$ cat src/rtl/pipe_stage_elastic.sv
// Elastic pipeline-stage register: an in-order circular buffer of DEPTH entries
// carrying an opaque payload, with back-pressure, synchronous flush and bubble zeroing.
module pipe_stage_elastic #(
  parameter int WIDTH       = 224,
  parameter int DEPTH       = 2,
  parameter bit BUBBLE_ZERO = 1'b1
) (
  input  logic                         clk,
  input  logic                         reset,
  input  logic                         flush,
  input  logic                         in_valid,
  output logic                         in_ready,
  input  logic [WIDTH-1:0]             in_data,
  output logic                         out_valid,
  input  logic                         out_ready,
  output logic [WIDTH-1:0]             out_data,
  output logic [$clog2(DEPTH+1)-1:0]   count
);

  // Handshake: a beat moves on a port in any cycle where valid and ready are
  // both high at the rising edge; valid never waits for ready, and a flush in
  // that cycle cancels both the push and the pop.

  localparam int CW = $clog2(DEPTH + 1);
  localparam int PW = (DEPTH > 1) ? $clog2(DEPTH) : 1;
  localparam logic [PW-1:0] LAST = PW'(DEPTH - 1);
  localparam logic [CW-1:0] FULL = CW'(DEPTH);

  logic [WIDTH-1:0] mem [DEPTH];
  logic [PW-1:0]    wr_ptr;
  logic [PW-1:0]    rd_ptr;
  logic [CW-1:0]    count_q;
  logic [WIDTH-1:0] head;
  logic             push;
  logic             pop;

  // Explicit wrap so non-power-of-two depths stay within the array.
  function automatic logic [PW-1:0] ptr_inc(input logic [PW-1:0] p);
    return (p == LAST) ? '0 : p + PW'(1);
  endfunction

  assign out_valid = (count_q != '0);
  assign count     = count_q;
  assign head      = mem[rd_ptr];

  generate
    if (DEPTH == 1) begin : g_single
      // Single register: refill in the same cycle the held beat leaves.
      assign in_ready = !out_valid | out_ready;
    end else begin : g_multi
      // Purely registered ready; no path from out_ready.
      assign in_ready = (count_q < FULL);
    end
  endgenerate

  assign push = in_valid & in_ready & ~flush;
  assign pop  = out_valid & out_ready & ~flush;

  generate
    if (BUBBLE_ZERO) begin : g_bubble_zero
      assign out_data = out_valid ? head : '0;
    end else begin : g_bubble_hold
      assign out_data = head;
    end
  endgenerate

  always_ff @(posedge clk or posedge reset) begin
    if (reset) begin
      wr_ptr  <= '0;
      rd_ptr  <= '0;
      count_q <= '0;
      for (int i = 0; i < DEPTH; i++) begin
        mem[i] <= '0;
      end
    end else if (flush) begin
      wr_ptr  <= '0;
      rd_ptr  <= '0;
      count_q <= '0;
    end else begin
      if (push) begin
        mem[wr_ptr] <= in_data;
        wr_ptr      <= ptr_inc(wr_ptr);
      end
      if (pop) begin
        rd_ptr <= ptr_inc(rd_ptr);
      end
      case ({push, pop})
        2'b10:   count_q <= count_q + CW'(1);
        2'b01:   count_q <= count_q - CW'(1);
        default: count_q <= count_q;
      endcase
    end
  end

endmodule

$ cat config.mk
export PLATFORM = ihp-sg13g2
export DESIGN_NAME = pipe_stage_elastic
export DESIGN_NICKNAME = d
export VERILOG_FILES = /design/src/rtl/pipe_stage_elastic.sv
export SDC_FILE = /design/constraint.sdc
export NUM_CORES = 1
export LEC_CHECK = 0
export BUFFER_PORTS_ARGS = -buffer_cell sg13g2_buf_1
export CELL_PAD_IN_SITES_DETAIL_PLACEMENT = 1
export CELL_PAD_IN_SITES_GLOBAL_PLACEMENT = 1
export CORE_MARGIN = 25
export CORE_UTILIZATION = 35
export CTS_CLUSTER_DIAMETER = 120
export DETAILED_ROUTE_END_ITERATION = 12
export HOLD_SLACK_MARGIN = 0.12
export PLACE_DENSITY = 0.61
export SLEW_MARGIN = 20
export SYNTH_ARGS = -nofsm -noshare
export SYNTH_HDL_FRONTEND = slang
export SYNTH_SLANG_ARGS = --single-unit
$ cat constraint.sdc
create_clock -name clk -period 12.4 [get_ports clk]
set_input_delay 0 -clock clk [delete_from_list [all_inputs] [get_ports clk]]
set_output_delay 0 -clock clk [all_outputs]
set_load 0.02 [all_outputs]
==> flow_metrics.env, run 1 <==
export IMPL_status="complete, but fails checks"
export IMPL_violations="fanout limit"
export IMPL_finalWeightedCongestion=0.579
export IMPL_yosys_top_cells_area="dfrbpq_1, mux2_1, buf_16, a21oi_1, nand2b_1"
export IMPL_critPathSlowestCell="dlygate4sd3_1"
export IMPL_portBuffers=456
export IMPL_vias_per_cell=5.96
export IMPL_fmax_ghz=0.363
export IMPL_crit_buf_inv=9
export IMPL_dieArea_sq_um=148000
export IMPL_path_delay_family="buffers and inverters"
export IMPL_netlist_area_sq_um=39200
export IMPL_clock_root_buffer="buf_16"
export IMPL_rows=88
export IMPL_grt_setup_unrepaired="false"
export IMPL_yosys_warnings=1
export IMPL_r2r_start="count[1]$_DFFE_PP0P_"
export IMPL_setup_viol=0
export IMPL_grt_overflow_total=0
export IMPL_cts_sinks=452
export IMPL_ys_ff_latch=452
export IMPL_fin_nets=2975
export IMPL_yosys_area_top_type_share_pct=56.4
export IMPL_hp_class="in2reg"
export IMPL_htree_levels=4
export IMPL_regToRegEndpoint="mem[1]$_DFFE_PP0P_"
export IMPL_grt_pass1_wl_mm=138
export IMPL_cellPowerDensity_nw_per_um2=92.2
export IMPL_cp_cell_sequence="dlygate4sd3_1 > dlygate4sd3_1 > buf_1 > nor2b_2 > nand3b_1 > buf_1 > buf_1 > buf_1 > buf_1 > buf_1 > buf_1 > mux2_1"
export IMPL_hp_start="in_data[40]"
export IMPL_antenna_found_initial=0
export IMPL_diodes=0
export IMPL_tightest_slew_ns=0.383
export IMPL_r2r_setup_slack_ns=9.92
export IMPL_fin_skew_ns=0.0485
export IMPL_dp_hpwl_mm=72.5
export IMPL_metal4_length_mm=1.04
export IMPL_cts_buffer_depth=3
export IMPL_slew_violations=0
export IMPL_syn_nets=1953
export IMPL_dieWidth_microns=385
export IMPL_multi_input_comb_area_sq_um=14000
export IMPL_critPathLaunchType="input pin"
export IMPL_fin_tns_setup_ns=0
export IMPL_nFillCells=7031
export IMPL_avgSynthCellArea_sq_um=22.8
export IMPL_wl_per_cell_microns=36.1
export IMPL_cts_setup_buffers=0
export IMPL_grt_pass1_vias=17613
export IMPL_required_ns=12.59
export IMPL_drv_fanout=1
export IMPL_drtIter0Drc=701
export IMPL_rr_worst_depth=9
export IMPL_cp_max_fo=8
export IMPL_wl_mm=99.3
export IMPL_die_h_microns=385
export IMPL_drive_above_1_share_pct=3.09
export IMPL_ios=457
export IMPL_slowest_delay_ns=0.39
export IMPL_yosys_cell_types_count=21
export IMPL_synthCells=1724
export IMPL_hold_path_depth=3
export IMPL_vias=16420
export IMPL_cts_tree="built"
export IMPL_drv_cap=0
export IMPL_finalWorstSetupSlack_ns=9.64
export IMPL_drc_errors=0
export IMPL_fin_crit_ns=2.76
export IMPL_syn_to_final_growth_pct=30.1
export IMPL_initial_core_util_pct=35.3
export IMPL_dp_slack_ns=9.94
export IMPL_grtUsageTotal_pct=8.08
export IMPL_cts_resized=0
export IMPL_clk_latency_ns=0.35
export IMPL_hold_buffers=232
export IMPL_finalCritPeriodShare_pct=22.2
export IMPL_yosysSeqAreaShare_pct=56.4
export IMPL_metal3_length_mm=43.7
export IMPL_timing_slew_headroom_pct=84.7
export IMPL_end_kind="register"
export IMPL_cp_arrival_ns=2.95
export IMPL_ant_nets=0
export IMPL_dr_pass1_iters=4
export IMPL_clk_pin_slew_ns=0.02
export IMPL_grt_max_degree=17
export IMPL_yosysTopAreaCell="dfrbpq_1"
export IMPL_report_final_hold_viol_count=0
export IMPL_wirelength_metal2_mm=54.5
export IMPL_tap_cells=0
export IMPL_min_to="mem[264]$_DFFE_PP0P_"
export IMPL_path_common_cell="buf_1"
export IMPL_design_core_area_sq_um=111000
export IMPL_numCtsBuffers=74
export IMPL_seqCellArea_sq_um=22100
export IMPL_ir_drop_v=0.00149
export IMPL_worstSetupPathType="in2reg"
export IMPL_p_leak_nw=3950
==> through the flow <==
step                area (sq um)  util (%)  hold WS [ns]  power [mW]  cells
floorplan                  39200         -         0.114        3.11   1724
global placement           41300      37.2         0.203        3.21   2300
detailed placement         41300      37.2         0.208        3.23   2300
CTS                        48800      43.9         0.121        4.70   2616
global route               51000      45.9         0.123        4.88   2754
finish                     51000      45.9         0.251        4.71   2754
==> report_power, final <==
group | total (mW) | internal (mW) | switching, mW
registers | 2.63 | 2.49 | 0.142
clock network | 1.41 | 0.949 | 0.459
logic | 0.666 | 0.372 | 0.294
total | 4.71 | 3.81 | 0.895
==> worst max-delay path by stage <==
stage	startpoint	end	slack, ns	cells past startpoint
3_5_place_dp	count[1]$_DFFE_PP0P_	mem[220]$_DFFE_PP0P_	9.94	9
4_1_cts	count[1]$_DFFE_PP0P_	mem[36]$_DFFE_PP0P_	9.85	9
5_1_grt	in_valid	mem[220]$_DFFE_PP0P_	9.48	12
3_3_place_gp	count[1]$_DFFE_PP0P_	mem[36]$_DFFE_PP0P_	10.05	9
2_1_floorplan	reset	count[0]$_DFFE_PP0P_	4.60	1
6_report	in_valid	mem[1]$_DFFE_PP0P_	9.64	12
==> cells in the final DEF (no fill, tap or decap) <==
| cell type | instances |
|---|---|
| nand2_1 | 224 |
| mux2_1 | 449 |
| xor2_1 | 1 |
| buf_1 | 707 |
| inv_2 | 1 |
| nor3_2 | 1 |
| nand2b_1 | 225 |
| nor2b_2 | 1 |
| nand2b_2 | 1 |
| xnor2_1 | 1 |
| inv_1 | 5 |
| dfrbpq_1 | 452 |
| buf_16 | 81 |
| nor2b_1 | 2 |
| dlygate4sd3_1 | 370 |
| a21oi_1 | 225 |
| nor2_1 | 4 |
| a22oi_1 | 1 |
| nand3b_1 | 1 |
| o21ai_1 | 2 |
==> metal layers <==
| metal | global-route usage (%) | vias up | part of all wire (%) |
|---|---|---|---|
| Metal3 | 13.3 | 140 | 44 |
| Metal5 | 0 | - | 0.030 |
| Metal2 | 19.5 | 7971 | 55 |
| Metal1 | - | 8307 | - |
| Metal4 | 0.0708 | 2 | 1.0 |
==> final cells by class <==
| type | count | area share (%) |
|---|---|---|
| sequential | 452 | 43.4 |
| multi-input combinational | 1138 | 27.5 |
| timing repair buffer | 1077 | 21.9 |
| clock buffer | 81 | 7.20 |
| clock inverter | 3 | 0.0355 |
| inverter | 3 | 0.0320 |
==> synth_stat cells <==
| cell | n |
|---|---|
| nor2b_1 | 2 |
| inv_1 | 3 |
| xor2_1 | 1 |
| nand2b_2 | 1 |
| mux2_1 | 449 |
| a21oi_1 | 225 |
| buf_2 | 60 |
| nor3_2 | 1 |
| buf_16 | 50 |
| buf_1 | 13 |
| nor2b_2 | 1 |
| nand2_1 | 224 |
| buf_4 | 4 |
| xnor2_1 | 1 |
| a22oi_1 | 1 |
| buf_8 | 4 |
| o21ai_1 | 2 |
| nand3b_1 | 1 |
| nand2b_1 | 225 |
| dfrbpq_1 | 452 |
| nor2_1 | 4 |
==> state kept, by name, indices dropped and copies added (netlist names) <==
name    flops
wr_ptr      1
mem       448
count       2
rd_ptr      1
==> logic make-up after synthesis <==
logic type / count (synthesis) / share of synthesized area (%)
simple gates: 459 / 9.61
flops: 452 / 56.4
compound gates: 228 / 5.28
mux: 449 / 20.8
buf+inv: 134 / 7.84
xor+xnor: 2 / 0.0740
==> worst min-delay path: cells and delay by family <==
family,cells,cell delay [ns]
buf+inv,2,0.43
mux,1,0.09
Power figures use the tool's default switching activity.
==> run 2, diff against run 1 <==
--- a/config.mk
+++ b/config.mk
@@ -5,6 +5,7 @@
 export SDC_FILE = /design/constraint.sdc
 export NUM_CORES = 1
 export LEC_CHECK = 0
+export ABC_AREA = 1
 export BUFFER_PORTS_ARGS = -buffer_cell sg13g2_buf_1
 export CELL_PAD_IN_SITES_DETAIL_PLACEMENT = 1
 export CELL_PAD_IN_SITES_GLOBAL_PLACEMENT = 1
@@ -13,7 +14,7 @@
 export CTS_CLUSTER_DIAMETER = 120
 export DETAILED_ROUTE_END_ITERATION = 12
 export HOLD_SLACK_MARGIN = 0.12
-export PLACE_DENSITY = 0.61
+export PLACE_DENSITY = 0.65
 export SLEW_MARGIN = 20
 export SYNTH_ARGS = -nofsm -noshare
 export SYNTH_HDL_FRONTEND = slang
==> constraint.sdc (replaced) <==
create_clock -name clk -period 2.55 [get_ports clk]
set_input_delay 0 -clock clk [delete_from_list [all_inputs] [get_ports clk]]
set_output_delay 0 -clock clk [all_outputs]
set_load 0.02 [all_outputs]
==> flow_metrics.env, run 2 <==
export IMPL_fin_crit_ns=1.96
export IMPL_slowest_delay_ns=0.26
export IMPL_hp_class="in2reg"
export IMPL_drtIter0Drc=815
export IMPL_synthCells=2463
export IMPL_vias=19603
export IMPL_seqPwrFrac_pct=50.6
export IMPL_design_core_area_sq_um=110000
export IMPL_wirelength_metal2_mm=54.5
export IMPL_grt_overflow_total=0
export IMPL_dieArea_sq_um=147000
export IMPL_fin_nets=3629
export IMPL_placed_area_sq_um=42400
export IMPL_synth_most_common_cell="o21ai_1"
export IMPL_final_area_sq_um=49800
export IMPL_clock_root_buffer="buf_16"
export IMPL_slew_violations=0
export IMPL_diodes=0
export IMPL_metal4_length_mm=1.39
export IMPL_grt_pass1_wl_mm=157
export IMPL_htree_levels=4
export IMPL_syn_to_final_growth_pct=27.5
export IMPL_drv_fanout=1
export IMPL_drive_above_1_share_pct=3.44
export IMPL_cts_buffer_depth=3
export IMPL_grtUsageTotal_pct=9.11
export IMPL_final_cell_mix="buf_1, o21ai_1, nand2_1"
export IMPL_cts_setup_buffers=0
export IMPL_cts_tree="built"
export IMPL_portBuffers=456
export IMPL_grt_max_degree=17
export IMPL_metal3_length_mm=48.8
export IMPL_largest_reg_flops=448
export IMPL_switching_share_pct=29.3
export IMPL_yosys_area_top_type_share_pct=56.7
export IMPL_yosys_warnings=1
export IMPL_yosysSeqAreaShare_pct=56.7
export IMPL_wl_mm=105
export IMPL_path_common_cell="buf_1"
export IMPL_yosys_top_cells_count="o21ai_1, nand2_1, inv_1"
export IMPL_power_frac_clock_pct=22.8
export IMPL_critPathLaunchType="register"
export IMPL_cp_arrival_ns=1.96
export IMPL_cellPowerDensity_nw_per_um2=607
export IMPL_wl_per_cell_microns=30.7
export IMPL_p_sw_mw=8.84
export IMPL_initial_core_util_pct=35.6
export IMPL_setup_viol=0
export IMPL_fin_skew_ns=0.00757
export IMPL_mostFrequentLayoutCell="buf_1"
export IMPL_ant_nets=0
export IMPL_required_ns=2.55
export IMPL_cts_resized=0
export IMPL_pwr_share_comb_pct=26.7
export IMPL_ys_ff_latch=452
export IMPL_netlist_area_sq_um=39000
export IMPL_vias_per_cell=5.76
export IMPL_yosysTopAreaCell="dfrbpq_1"
export IMPL_internal_power_mw=21.4
export IMPL_status="complete, but fails checks"
export IMPL_die_h_microns=384
export IMPL_avgSynthCellArea_sq_um=15.8
export IMPL_cts_sinks=452
export IMPL_drv_cap=0
export IMPL_grt_pass1_vias=21406
export IMPL_ios=457
export IMPL_dr_pass1_iters=4
export IMPL_dp_hpwl_mm=81.3
export IMPL_yosys_cell_types_count=18
export IMPL_finalCritPeriodShare_pct=76.8
export IMPL_regMostFlops="mem"
export IMPL_p_leak_nw=3750
export IMPL_cp_max_fo=8
export IMPL_timing_slew_headroom_pct=82.7
export IMPL_fmax_ghz=0.510
export IMPL_tap_cells=0
export IMPL_tightest_slew_ns=0.433
export IMPL_violations="fanout limit"
export IMPL_cp_cell_sequence="nor2_1 > inv_1 > buf_4 > buf_8 > buf_1 > buf_1 > o21ai_1 > a21oi_1 > buf_1"
export IMPL_clk_pin_slew_ns=0.02
export IMPL_clk_latency_ns=0.33
export IMPL_drc_errors=0
export IMPL_fin_tns_setup_ns=0
export IMPL_report_final_hold_viol_count=0
export IMPL_yosys_top_cells_area="dfrbpq_1, o21ai_1, nand2_1, inv_1, a21oi_1"
export IMPL_end_kind="output port"
export IMPL_synthFlopType="dfrbpq_1"
export IMPL_grt_setup_unrepaired="false"
export IMPL_numCtsBuffers=74
export IMPL_ir_drop_v=0.00983
export IMPL_syn_nets=2692
export IMPL_rows=87
export IMPL_critPathSlowestCell="dfrbpq_1"
export IMPL_antenna_found_initial=0
export IMPL_dieWidth_microns=384
export IMPL_finalWeightedCongestion=0.611
export IMPL_worstSetupPathType="reg2out"
-- run 2: changes by cell type after synthesis, sizes merged, moves of 3 or more --
| cell | previous run | this run |
|---|---|---|
| buf | 131 | 179 |
| inv | 3 | 458 |
| nand2 | 224 | 462 |
| mux2 | 449 | 0 |
| nand3 | 0 | 3 |
| o21ai | 2 | 674 |
| nand2b | 226 | 0 |
-- run 2: area by class of cell --
cell class	instances	area [sq um]
fill	7595	59800
sequential	452	22100
multi-input combinational	1374	11600
timing repair buffer	1040	9790
clock buffer	81	3670
inverter	458	2500
clock inverter	1	10.9
-- run 2: metrics by stage --
stage          power (mW)  hold WS (ns)  std cells  utilization, %  setup WS [ns]
2_1_floorplan        20.3         0.124       2463               -          0.397
6_report             30.2         0.235       3406            45.4          0.591
3_3_place_gp         22.9         0.191       3096            38.7          0.798
3_5_place_dp         23.2         0.194       3096            38.7          0.763
5_1_grt              31.9         0.167       3406            45.4          0.283
4_1_cts              30.4         0.162       3406            45.4          0.475
-- run 2: per-layer routing --
layer   part of all wire [%]  global-route usage (%)
Metal5                     0                       0
Metal4                   1.3                  0.0142
Metal3                    47                    15.4
Metal2                    52                    21.5
-- run 2: path summary, 6_finish.rpt --
check / startpoint / end / cells after the start / slack, ns
setup reg to reg: count[1]$_DFFE_PP0P_ / mem[445]$_DFFE_PP0P_ / 9 / 0.83
min in group asynchronous: reset / mem[256]$_DFFE_PP0P_ / 3 / 0.33
setup / recovery: count[1]$_DFFE_PP0P_ / out_data[107] / 9 / 0.59
hold / removal: in_data[218] / mem[442]$_DFFE_PP0P_ / 4 / 0.24
hold reg to reg: mem[247]$_DFFE_PP0P_ / mem[247]$_DFFE_PP0P_ / 2 / 0.28
max in group asynchronous: reset / mem[365]$_DFFE_PP0P_ / 7 / 1.28
-- run 2: critical path: cells and delay by family (launching register included) --
kind                   cells  cell delay [ns]
AO/OA/AOI/OAI              2             0.19
buffers and inverters      6             1.08
flip-flops                 1             0.26
AND/OR/NAND/NOR            1             0.09
-- run 2: power groups by stage --
stage	Combinational, mW	Clock [mW]	Sequential, mW
6_report	8.05	6.88	15.3
5_1_grt	9.10	7.23	15.5
4_1_cts	8.14	6.96	15.3
3_5_place_dp	7.88	0	15.3
3_3_place_gp	7.64	0	15.3
2_1_floorplan	5.29	0	15.0
-- run 2: cell families (layout without fill, tap and decap cells) --
group | after synthesis | count (layout) | synth area share, %
AO/OA/AOI/OAI | 900 | 900 | 20.9
AND/OR/NAND/NOR | 473 | 473 | 8.85
XOR/XNOR | 1 | 1 | 0.0372
flip-flops | 452 | 452 | 56.7
buffers and inverters | 637 | 1580 | 13.5
-- run 2: what timing repair did --
item | CTS | global route
hold buffers | 228 | 0
hold endpoints to repair | 461 | 0
endpoints found under the setup margin | 0 | 0
==> run 3, diff against run 2 <==
==> constraint.sdc (replaced) <==
create_clock -name clk -period 1.85 [get_ports clk]
set_input_delay 0 -clock clk [delete_from_list [all_inputs] [get_ports clk]]
set_output_delay 0 -clock clk [all_outputs]
set_load 0.02 [all_outputs]
==> flow_metrics.env, run 3 (synthesis results as in run 2) <==
export IMPL_status="complete, but fails checks"
export IMPL_violations="fanout limit"
export IMPL_dieArea_sq_um=147000
export IMPL_die_h_microns=384
export IMPL_worstSetupPathType="reg2out"
export IMPL_ir_drop_v=0.0202
export IMPL_fmax_ghz=0.618
export IMPL_vias_per_cell=5.72
export IMPL_final_area_sq_um=50200
export IMPL_mostFrequentLayoutCell="buf_1"
export IMPL_portBuffers=456
export IMPL_p_leak_nw=3720
export IMPL_regMostFlops="mem"
export IMPL_numCtsBuffers=74
export IMPL_placed_area_sq_um=42800
export IMPL_grtUsageTotal_pct=9.06
export IMPL_slew_violations=0
export IMPL_drc_errors=0
export IMPL_clock_root_buffer="buf_16"
export IMPL_grt_max_degree=17
export IMPL_nFillCells=7622
export IMPL_grt_setup_unrepaired="false"
export IMPL_final_cell_mix="buf_1, o21ai_1, nand2_1"
export IMPL_finalCritPeriodShare_pct=87.4
export IMPL_cp_max_fo=8
export IMPL_finalWeightedCongestion=0.599
export IMPL_initial_core_util_pct=35.6
export IMPL_fin_crit_ns=1.62
export IMPL_design_core_area_sq_um=110000
export IMPL_tightest_slew_ns=0.267
export IMPL_multi_input_comb_area_sq_um=11600
export IMPL_fin_tns_setup_ns=0
export IMPL_diodes=0
export IMPL_seqCellArea_sq_um=22100
export IMPL_antenna_found_initial=0
export IMPL_required_ns=1.85
export IMPL_cts_sinks=452
export IMPL_cp_arrival_ns=1.62
export IMPL_htree_levels=4
export IMPL_fin_nets=3667
export IMPL_syn_to_final_growth_pct=28.7
export IMPL_grt_pass1_vias=21168
export IMPL_critPathLaunchType="register"
export IMPL_clk_pin_slew_ns=0.03
export IMPL_ant_nets=0
export IMPL_cts_tree="built"
export IMPL_rows=87
export IMPL_grt_pass1_wl_mm=157
export IMPL_dr_pass1_iters=5
export IMPL_timing_slew_headroom_pct=89.3
export IMPL_setup_viol=0
export IMPL_ios=457
export IMPL_hp_class="in2reg"
export IMPL_largest_reg_flops=448
export IMPL_vias=19721
export IMPL_tap_cells=0
export IMPL_cellPowerDensity_nw_per_um2=834
export IMPL_end_kind="output port"
export IMPL_drv_cap=0
export IMPL_clk_latency_ns=0.33
export IMPL_fin_skew_ns=0.00836
export IMPL_drv_fanout=1
export IMPL_dieWidth_microns=384
export IMPL_drtIter0Drc=878
export IMPL_wl_mm=104
export IMPL_cts_buffer_depth=3
export IMPL_report_final_hold_viol_count=0
export IMPL_dp_hpwl_mm=80.1
export IMPL_drive_above_1_share_pct=4.35
export IMPL_wl_per_cell_microns=30.2
export IMPL_grt_overflow_total=0
## run 3: changes by cell type in the layout (fill, tap and decap cells not counted), sizes merged
cell         before  now
buf             893  930
dlygate4sd3     228  230
## run 3: worst max-delay path: stages (launching register included)
cell and delay, ns:
dfrbpq_1 0.26, nor2_1 0.13, inv_4 0.08, buf_2 0.15, buf_1 0.12, buf_1 0.20
o21ai_1 0.12, a21oi_1 0.09, buf_1 0.14
## run 3: final cells by class
type / count / area share (%)
Clock buffer: 82 / 7.36
Multi-Input combinational cell: 1374 / 23.2
Sequential cell: 452 / 44.1
Inverter: 458 / 5.01
Timing Repair Buffer: 1078 / 20.4
Clock inverter: 1 / 0.0108
## run 3: metal layers
| metal | vias to the layer above | wire length (microns) | global-route usage (%) |
|---|---|---|---|
| Metal1 | 10166 | - | - |
| Metal2 | 9348 | 56200 | 22.2 |
| Metal3 | 207 | 46400 | 14.6 |
| Metal4 | 0 | 1570 | 0.111 |
| Metal5 | - | 0 | 0 |
## run 3: final timing paths
kind                            slack (ns)              endpoint  cells past startpoint                 start
worst max-delay path                  0.23          out_data[40]                      8  count[1]$_DFFE_PP0P_
worst min-delay path                  0.23  mem[181]$_DFFE_PP0P_                      4          in_data[181]
worst max register to register        0.24  count[0]$_DFFE_PP0P_                      8  count[1]$_DFFE_PP0P_
worst min register to register        0.29  mem[373]$_DFFE_PP0P_                      2  mem[373]$_DFFE_PP0P_
max in group asynchronous             0.81  mem[234]$_DFFE_PP0P_                      6                 reset
min in group asynchronous             0.33  mem[362]$_DFFE_PP0P_                      3                 reset
## run 3: what timing repair did
action,4_1_cts,5_1_grt
gates resized for setup,0,4
hold buffers,230,0
hold endpoints to repair,464,0
setup buffers,0,0
setup endpoints to repair,0,99
## run 3: power breakdown
group | total, mW | internal, mW | switching (mW)
Clock | 9.54 | 6.40 | 3.14
Sequential | 21.0 | 19.5 | 1.55
Combinational | 11.3 | 3.79 | 7.55
## run 3: per-stage QoR
step                      utilization [%]  worst slack, ns  power, mW  hold WS, ns  instances
final                                45.8            0.232       41.9        0.232       3445
after global routing                 45.8         0.000826       44.1        0.165       3445
after CTS                            45.8           0.0168       42.1        0.154       3445
after detailed placement             39.0            0.293       32.2        0.197       3132
after global placement               39.0            0.443       31.7        0.193       3128
after floorplan                         -            0.647       27.9        0.124       2463
